==> src/rtl/storage_sequencer_if.sv <==
// Request/command bundle between the button front end and storage_sequencer.
// The slave modport is the sequencer side; master is the requester/datapath side.
interface storage_sequencer_if;
    logic       record_req;
    logic       transfer_req;
    logic       copy_req;
    logic       auto_req;
    logic       abort;
    logic       record_cmd;
    logic       transfer_cmd;
    logic       copy_cmd;
    logic       busy;
    logic [3:0] step_count;
    logic       done;

    modport slave (
        input  record_req, transfer_req, copy_req, auto_req, abort,
        output record_cmd, transfer_cmd, copy_cmd, busy, step_count, done
    );

    modport master (
        output record_req, transfer_req, copy_req, auto_req, abort,
        input  record_cmd, transfer_cmd, copy_cmd, busy, step_count, done
    );
endinterface

==> src/rtl/storage_sequencer.sv <==
// Arbitrates record/copy/transfer/auto requests into single-cycle storage strobes and paces auto transfers.
// Optional macro SEQ_PENDING_EN adds a one-deep slot for manual requests arriving during an auto run.
module storage_sequencer #(
    parameter int INTERVAL = 25_000_000,
    parameter int STEPS    = 8
) (
    input  logic                 clk,
    input  logic                 reset,
    storage_sequencer_if.slave   bus
);
    localparam int TIMER_W = (INTERVAL > 1) ? $clog2(INTERVAL) : 1;
    localparam logic [TIMER_W-1:0] RELOAD = TIMER_W'(INTERVAL - 1);
    localparam logic [3:0] STEPS_V = 4'(STEPS);

    typedef enum logic {IDLE, RUN} state_t;

    state_t               state_reg, state_next;
    logic [TIMER_W-1:0]   timer_reg, timer_next;
    logic [3:0]           step_reg, step_next;
    logic                 record_cmd_reg, record_cmd_next;
    logic                 transfer_cmd_reg, transfer_cmd_next;
    logic                 copy_cmd_reg, copy_cmd_next;
    logic                 done_reg, done_next;

`ifdef SEQ_PENDING_EN
    typedef enum logic [1:0] {P_NONE, P_REC, P_COPY, P_XFER} pend_t;
    pend_t pend_reg, pend_next;
`endif

    always_ff @(posedge clk or posedge reset) begin
        if (reset) begin
            state_reg        <= IDLE;
            timer_reg        <= '0;
            step_reg         <= '0;
            record_cmd_reg   <= 1'b0;
            transfer_cmd_reg <= 1'b0;
            copy_cmd_reg     <= 1'b0;
            done_reg         <= 1'b0;
`ifdef SEQ_PENDING_EN
            pend_reg         <= P_NONE;
`endif
        end else begin
            state_reg        <= state_next;
            timer_reg        <= timer_next;
            step_reg         <= step_next;
            record_cmd_reg   <= record_cmd_next;
            transfer_cmd_reg <= transfer_cmd_next;
            copy_cmd_reg     <= copy_cmd_next;
            done_reg         <= done_next;
`ifdef SEQ_PENDING_EN
            pend_reg         <= pend_next;
`endif
        end
    end

    always_comb begin
        state_next        = state_reg;
        timer_next        = timer_reg;
        step_next         = step_reg;
        record_cmd_next   = 1'b0;
        transfer_cmd_next = 1'b0;
        copy_cmd_next     = 1'b0;
        done_next         = 1'b0;
`ifdef SEQ_PENDING_EN
        pend_next         = pend_reg;
`endif
        case (state_reg)
            IDLE: begin
                if (bus.abort) begin
`ifdef SEQ_PENDING_EN
                    pend_next = P_NONE;
`endif
                end
`ifdef SEQ_PENDING_EN
                // A command deferred from the last run goes out before any fresh request.
                else if (pend_reg != P_NONE) begin
                    record_cmd_next   = (pend_reg == P_REC);
                    copy_cmd_next     = (pend_reg == P_COPY);
                    transfer_cmd_next = (pend_reg == P_XFER);
                    pend_next         = P_NONE;
                end
`endif
                else if (bus.record_req) begin
                    record_cmd_next = 1'b1;
                end else if (bus.copy_req) begin
                    copy_cmd_next = 1'b1;
                end else if (bus.transfer_req) begin
                    transfer_cmd_next = 1'b1;
                end else if (bus.auto_req) begin
                    transfer_cmd_next = 1'b1;
                    step_next         = 4'd1;
                    timer_next        = RELOAD;
                    state_next        = RUN;
                end
            end
            RUN: begin
                if (bus.abort) begin
                    // Abort wins over a simultaneous timer expiry: no strobe, no done.
                    state_next = IDLE;
                    step_next  = 4'd0;
`ifdef SEQ_PENDING_EN
                    pend_next  = P_NONE;
`endif
                end else begin
`ifdef SEQ_PENDING_EN
                    if (pend_reg == P_NONE) begin
                        if (bus.record_req)        pend_next = P_REC;
                        else if (bus.copy_req)     pend_next = P_COPY;
                        else if (bus.transfer_req) pend_next = P_XFER;
                    end
`endif
                    if (timer_reg != '0) begin
                        timer_next = timer_reg - 1'b1;
                    end else if (step_reg < STEPS_V) begin
                        transfer_cmd_next = 1'b1;
                        step_next         = step_reg + 4'd1;
                        timer_next        = RELOAD;
                    end else begin
                        done_next  = 1'b1;
                        state_next = IDLE;
                    end
                end
            end
            default: state_next = IDLE;
        endcase
    end

    assign bus.record_cmd   = record_cmd_reg;
    assign bus.transfer_cmd = transfer_cmd_reg;
    assign bus.copy_cmd     = copy_cmd_reg;
    assign bus.done         = done_reg;
    assign bus.step_count   = step_reg;
    assign bus.busy         = (state_reg == RUN);
endmodule

==> src/flat_wrapper.sv <==
// flat-port wrapper written by rule: the top's interface ports become plain ports
module storage_sequencer_flat 
#(
    parameter int INTERVAL = 25_000_000,
    parameter int STEPS    = 8
)
  (clk, reset, bus_record_req, bus_transfer_req, bus_copy_req, bus_auto_req, bus_abort, bus_record_cmd, bus_transfer_cmd, bus_copy_cmd, bus_busy, bus_step_count, bus_done);
  storage_sequencer_if bus_i ();
  input  logic clk;
  input  logic reset;
  input wire logic [$bits(bus_i.record_req)-1:0] bus_record_req;
  input wire logic [$bits(bus_i.transfer_req)-1:0] bus_transfer_req;
  input wire logic [$bits(bus_i.copy_req)-1:0] bus_copy_req;
  input wire logic [$bits(bus_i.auto_req)-1:0] bus_auto_req;
  input wire logic [$bits(bus_i.abort)-1:0] bus_abort;
  output wire logic [$bits(bus_i.record_cmd)-1:0] bus_record_cmd;
  output wire logic [$bits(bus_i.transfer_cmd)-1:0] bus_transfer_cmd;
  output wire logic [$bits(bus_i.copy_cmd)-1:0] bus_copy_cmd;
  output wire logic [$bits(bus_i.busy)-1:0] bus_busy;
  output wire logic [$bits(bus_i.step_count)-1:0] bus_step_count;
  output wire logic [$bits(bus_i.done)-1:0] bus_done;
  assign bus_i.record_req = bus_record_req;
  assign bus_i.transfer_req = bus_transfer_req;
  assign bus_i.copy_req = bus_copy_req;
  assign bus_i.auto_req = bus_auto_req;
  assign bus_i.abort = bus_abort;
  assign bus_record_cmd = bus_i.record_cmd;
  assign bus_transfer_cmd = bus_i.transfer_cmd;
  assign bus_copy_cmd = bus_i.copy_cmd;
  assign bus_busy = bus_i.busy;
  assign bus_step_count = bus_i.step_count;
  assign bus_done = bus_i.done;
  storage_sequencer #(.INTERVAL(INTERVAL), .STEPS(STEPS)) u_core (.clk(clk), .reset(reset), .bus(bus_i));
endmodule
==> config.mk <==
export PLATFORM = asap7
export DESIGN_NAME = storage_sequencer_flat
export DESIGN_NICKNAME = d
export VERILOG_FILES = /design/src/rtl/storage_sequencer_if.sv /design/src/rtl/storage_sequencer.sv /design/src/flat_wrapper.sv
export SDC_FILE = /design/constraint.sdc
export NUM_CORES = 1
export LEC_CHECK = 0
export ABC_AREA = 0
export BUFFER_PORTS_ARGS = -buffer_cell BUFx4_ASAP7_75t_R
export CORE_MARGIN = 1
export CORE_UTILIZATION = 45
export CORNER = TC
export DETAILED_ROUTE_END_ITERATION = 10
export PLACE_DENSITY = 0.6
export REMOVE_ABC_BUFFERS = 1
export SLEW_MARGIN = 20
export SYNTH_ARGS = -nofsm -noshare
export SYNTH_HDL_FRONTEND = slang
export SYNTH_SLANG_ARGS = --single-unit
export TNS_END_PERCENT = 100
==> constraint.sdc <==
# times in ps, capacitances in fF
create_clock -name clk -period 350 [get_ports clk]
set_input_delay 35 -clock clk [delete_from_list [all_inputs] [get_ports clk]]
set_output_delay 35 -clock clk [all_outputs]
set_load 0.5 [all_outputs]
==> reports/summary.txt, run 1 <==
Total track usage -> 0.0765
Cell Rows -> 30
Core Box Area -> 67.8 µm²
Synth top area share -> 0.403
Max reg flops -> 25
Vias/cell -> 6.78
Setup slack after layout -> 31.3 ps
Starting Density -> 0.472
Post-CTS setup buffer count -> 0
Hold Worst Slack -> 3.40 ps
Hold Path Class -> input pin to flip-flop
CTS tree -> done
Routed Antenna Nets -> 0
RSZ-0062 raised after global routing -> false
CTS Buf Count -> 5
Area after DPL -> 37.8 µm²
Tmin final -> 319 ps
Initial drt markers -> 58
Max Cap Viol -> 0
Final WL -> 669 µm
Crit path kind -> flip-flop to flip-flop
PostCTS Resize Cnt -> 0
Status -> complete, no violations
LEAKAGE -> 31.7 nW
Cell total after placement -> 355
Non-filler instance count after layout -> 363
Die H -> 10.4 µm
Setup crit end kind -> flip-flop
Design Area, Final -> 38.7 µm²
Fill count -> 385
Max VDD drop -> 1540 µV
DR pass1 iterations -> 2
Post-Syn Area -> 32.0 µm²
Vias in the first global route -> 2209
Worst-path fanout max -> 7
Headroom to the max-slew limit -> 0.551
R2r setup slk -> 31 ps
Global-route wire length before repair -> 1070 µm
Worst Path Required -> 385 ps
Layout area overhead -> 20.8%
Mapped Avg Cell Area -> 0.137 µm²
DR vias -> 2461
Bufs on Longest Clock Path -> 2
Area contributors post-synth -> DFFASRHQNx1 40%, AND4x1 6.1%, INVx1 4.8%
Synthesized netlist cell count -> 234
Dpl ws -> 36.2 ps
DRC -> 0
Register area share after synthesis -> 0.403
Die width -> 10.4 µm
PwrDens -> 5830 nW/µm²
Crit path DAT -> 353 ps
GRT Residual Overflow -> 0
Latest clock arrival within the worst-skew pair -> 52 ps
Fin. Hold Viols -> 0
Largest net degree at the start of global routing -> 20
Synth warn -> 1
Highest Clock Rate -> 3140 MHz
NumNets Final -> 309
Dominant synthesized flop cell -> DFFASRHQNx1
Routed length per instance -> 1.84 µm
Share of cells above drive strength 1 -> 0.284
Die ar. -> 109 µm²
Share of flip-flops with an asynchronous set or reset -> 1.00
Finished Core Util -> 0.570
Multi-input gate area -> 16.6 µm²
Worst-path clk slew -> 33 ps
Startpoint Class -> flip-flop
Worst Max-Slew Pin Slew -> 144 ps
Placer Congestion -> 0.540
Root Buffer -> BUFx2
Final Slew Violations -> 0
Cell taking the most area after synthesis -> DFFASRHQNx1
Final setup vio count -> 0
Synthesized flop and latch total -> 34
Hpwl dp -> 497 µm
Io pins -> 16
H-tree depth -> 2
Distinct cells, synth -> 30
Post-CTS Hold Fix Bufs -> 0
Inserted Diodes -> 0
Fin crit share -> 0.911
Sequential standard cell area -> 12.9 µm²
Fin Clk Skew -> 5.14 ps
Number of port buffers -> 15
Clock sinks -> 34
power by group:
group | internal, mW | total, mW | switching, mW
sequential | 0.0937 | 0.0995 | 0.00572
clock | 0.0431 | 0.0817 | 0.0386
combinational | 0.0197 | 0.0441 | 0.0244
total | 0.157 | 0.225 | 0.0687
cell usage in the layout, fill, tap and decap left out, types with 6 or more instances in the layout:
cell          n
AND2x2       13
AND3x1       15
AND4x1       19
AND5x1        6
AO21x1       17
AO31x2        6
BUFx3        21
BUFx4        15
DFFASRHQNx1  34
INVx1        35
NAND2x1      13
NOR2x1        7
OA21x2       10
OAI21x1       7
OR3x1         8
OR5x1         8
TIEHIx1      34
area by class of cell:
cell class,instances,share of cell area
Tap cell,60,0.0453
Clock buffer,8,0.0230
Timing Repair Buffer,36,0.0871
Tie cell,34,0.0385
Multi-Input combinational cell,154,0.430
Inverter,37,0.0430
Sequential cell,34,0.333
critical path: stages, from the launching register on:
cell	delay, ps
DFFASRHQNx1	74
AND5x1	54
AND5x1	49
AO211x2	45
BUFx3	31
OR3x1	19
AND3x2	27
per-layer routing:
metal	wire length, µm	up-vias	track usage
M7	0	-	0
M6	0	0	0
M5	9	0	0.0154
M4	42	13	0.0192
M3	333	103	0.152
M2	283	1404	0.185
M1	-	941	-
through the flow:
step	setup TNS, ps	total power [mW]
CTS	0	0.226
global placement	0	0.146
floorplan	-5.27	0.131
finish	0	0.225
global route	0	0.232
detailed placement	0	0.146
path summary, 6_finish.rpt:
path                                       from               endpoint  depth (start not counted)
max                        u_core.timer_reg[19]    u_core.timer_reg[6]                          6
max reg2reg                u_core.timer_reg[19]    u_core.timer_reg[6]                          6
min in group asynchronous                 reset    u_core.bus.copy_cmd                          2
max in group asynchronous                 reset    u_core.timer_reg[4]                          3
min reg2reg                u_core.timer_reg[24]   u_core.timer_reg[24]                          1
min                              bus_record_req  u_core.bus.record_cmd                          2
logic make-up after synthesis:
| family | share of synthesized area |
|---|---|
| AOI/OAI and AO/OA | 0.216 |
| xor gates and xnor gates | 0.0150 |
| and+or+nand+nor | 0.288 |
| other | 0.00137 |
| buffers and inverters | 0.0770 |
| DFF | 0.403 |
cells in the mapped netlist (3+ instances only):
cell,count
AND5x1,6
AND2x2,13
NAND2x1,13
NOR2x1,7
BUFx2,5
XNOR2x2,3
INVx1,35
OR4x1,4
OAI21x1,7
BUFx6f,3
AO31x2,6
AOI22x1,4
OA21x2,10
AND4x1,19
AO21x1,17
AND3x1,15
AOI21x1,5
DFFASRHQNx1,34
OR5x1,8
OR3x1,8
Note: power is estimated with default switching activity, not from simulation.
==> run 2: changes to the inputs <==
--- a/config.mk
+++ b/config.mk
@@ -11,8 +11,10 @@
 export CORE_UTILIZATION = 45
 export CORNER = TC
 export DETAILED_ROUTE_END_ITERATION = 10
+export MAX_ROUTING_LAYER = M5
 export PLACE_DENSITY = 0.6
 export REMOVE_ABC_BUFFERS = 1
+export SKIP_CTS_REPAIR_TIMING = 1
 export SLEW_MARGIN = 20
 export SYNTH_ARGS = -nofsm -noshare
 export SYNTH_HDL_FRONTEND = slang
==> run 2 against run 1 <==
Effect of this change: worst hold slack improved by 11 ps; sequential share of layout area hardly changed; total power decreased by 1.9%; critical path type unchanged.
==> reports/summary.txt, run 2 (synthesis results as in run 1) <==
Fill count -> 395 (was 385)
R2r setup slk -> 34 ps (was 31 ps)
Vias/cell -> 6.73 (was 6.78)
Most frequent cells in the layout -> 35 x INVx1, 34 x DFFASRHQNx1, 34 x TIEHIx1, 21 x BUFx3, 19 x AND4x1 (unchanged)
Largest net degree at the start of global routing -> 20 (unchanged)
Reg-to-Reg Start -> u_core.timer_reg[19] (unchanged)
Clock sinks -> 34 (unchanged)
NumNets Final -> 311 (was 309)
Tmin final -> 316 ps (was 319 ps)
PwrDens -> 5710 nW/µm² (was 5830 nW/µm²)
Worst-path clk slew -> 36 ps (was 33 ps)
Die H -> 10.4 µm (unchanged)
Max Cap Viol -> 0 (unchanged)
DR vias -> 2449 (was 2461)
Worst-path fanout max -> 7 (unchanged)
Final WL -> 663 µm (was 669 µm)
Latest clock arrival within the worst-skew pair -> 53 ps (was 52 ps)
Final setup vio count -> 0 (unchanged)
Crit path DAT -> 350 ps (was 353 ps)
CTS Buf Count -> 5 (unchanged)
Vias in the first global route -> 2152 (was 2209)
CTS tree -> done (unchanged)
Total track usage -> 0.0980 (was 0.0765)
Initial drt markers -> 45 (was 58)
Placer Congestion -> 0.577 (was 0.540)
Worst Setup SP -> u_core.timer_reg[19] (unchanged)
Fin. Hold Viols -> 0 (unchanged)
Cell Rows -> 30 (unchanged)
Sequential standard cell area -> 12.9 µm² (unchanged)
DR pass1 iterations -> 3 (was 2)
Inserted Diodes -> 0 (unchanged)
Bufs on Longest Clock Path -> 2 (unchanged)
Routed Antenna Nets -> 0 (unchanged)
Critical Path End -> u_core.timer_reg[8] (was u_core.timer_reg[6])
Setup_tns -> 0 ps (unchanged)
Total Power -> 221 µW (was 225 µW)
Io pins -> 16 (unchanged)
Fin crit share -> 0.902 (was 0.911)
Share of cells above drive strength 1 -> 0.286 (was 0.284)
Setup slack after layout -> 34.1 ps (was 31.3 ps)
Max reg flops -> 25 (unchanged)
Crit path kind -> flip-flop to flip-flop (unchanged)
R2R cell count -> 6 (unchanged)
Layout area overhead -> 20.9% (was 20.8%)
Worst Path Required -> 384 ps (was 385 ps)
RSZ-0062 raised after global routing -> false (unchanged)
Non-filler instance count after layout -> 364 (was 363)
DRC -> 0 (unchanged)
Die width -> 10.4 µm (unchanged)
Die ar. -> 109 µm² (unchanged)
Headroom to the max-slew limit -> 0.548 (was 0.551)
GRT Residual Overflow -> 0 (unchanged)
Startpoint Class -> flip-flop (unchanged)
Max VDD drop -> 1560 µV (was 1540 µV)
FF-to-FF End -> u_core.timer_reg[8] (was u_core.timer_reg[6])
Setup crit end kind -> flip-flop (unchanged)
Multi-input gate area -> 16.6 µm² (unchanged)
Global-route wire length before repair -> 1060 µm (was 1070 µm)
LEAKAGE -> 31.7 nW (about the same)
Commonest non-fill, non-tap cell in the layout -> INVx1 (unchanged)
Starting Density -> 0.472 (unchanged)
H-tree depth -> 2 (unchanged)
Worst Max-Slew Pin Slew -> 145 ps (was 144 ps)
Number of port buffers -> 15 (unchanged)
Root Buffer -> BUFx2 (unchanged)
Hold Path Class -> input pin to asynchronous set/reset pin (was input pin to flip-flop)
Highest Clock Rate -> 3170 MHz (was 3140 MHz)
Final Slew Violations -> 0 (unchanged)
Hpwl dp -> 495 µm (was 497 µm)
Dpl ws -> 36.3 ps (was 36.2 ps)
Status -> complete, no violations (unchanged)
Fin Clk Skew -> 7.09 ps (was 5.14 ps)
Core Box Area -> 67.8 µm² (unchanged)
Routed length per instance -> 1.82 µm (was 1.84 µm)
Cell total after placement -> 355 (unchanged)
==> run 2: layer usage <==
metal / vias up / global-route usage / wire, µm
M1: 944 / - / -
M2: 1387 / 0.184 / 280
M3: 106 / 0.149 / 335
M4: 12 / 0.0185 / 38
M5: 0 / 0.0138 / 8
M6: 0 / - / 0
M7: - / - / 0
==> run 2: worst max-delay path, stage by stage, from the launching register on <==
cell and delay (ps):
DFFASRHQNx1 74, AND5x1 54, AND5x1 48, AO211x2 45
BUFx3 31, OR3x1 19, AND3x1 23
==> run 2: final cells by class <==
type,count,area share
Timing Repair Buffer,38,0.0908
Inverter,37,0.0430
Tie cell,34,0.0384
Clock buffer,7,0.0200
Tap cell,60,0.0452
Sequential cell,34,0.333
Multi-Input combinational cell,154,0.429
==> run 2: per-stage QoR <==
step            util  area [µm²]  hold WS, ps
2_1_floorplan      -        32.6         38.0
5_1_grt        0.571        38.7         12.8
3_3_place_gp   0.557        37.8         56.3
4_1_cts        0.568        38.5        0.730
6_report       0.571        38.7         14.6
3_5_place_dp   0.557        37.8         56.7
==> run 2: worst min-delay path by stage <==
stage | start | endpoint | slack [ps]
floorplan | bus_record_req | u_core.bus.record_cmd | 38
global placement | u_core.timer_reg[24] | u_core.timer_reg[24] | 56
detailed placement | u_core.timer_reg[24] | u_core.timer_reg[24] | 57
CTS | bus_record_req | u_core.bus.record_cmd | 0.7
global route | bus_abort | u_core.bus.step_count[1] | 13
finish | reset | u_core.bus.copy_cmd | 15
==> run 2: power by group <==
group,switching [mW],total [mW],internal (mW)
Combinational,0.0242,0.0442,0.0200
Sequential,0.00571,0.0995,0.0937
Clock,0.0388,0.0773,0.0384
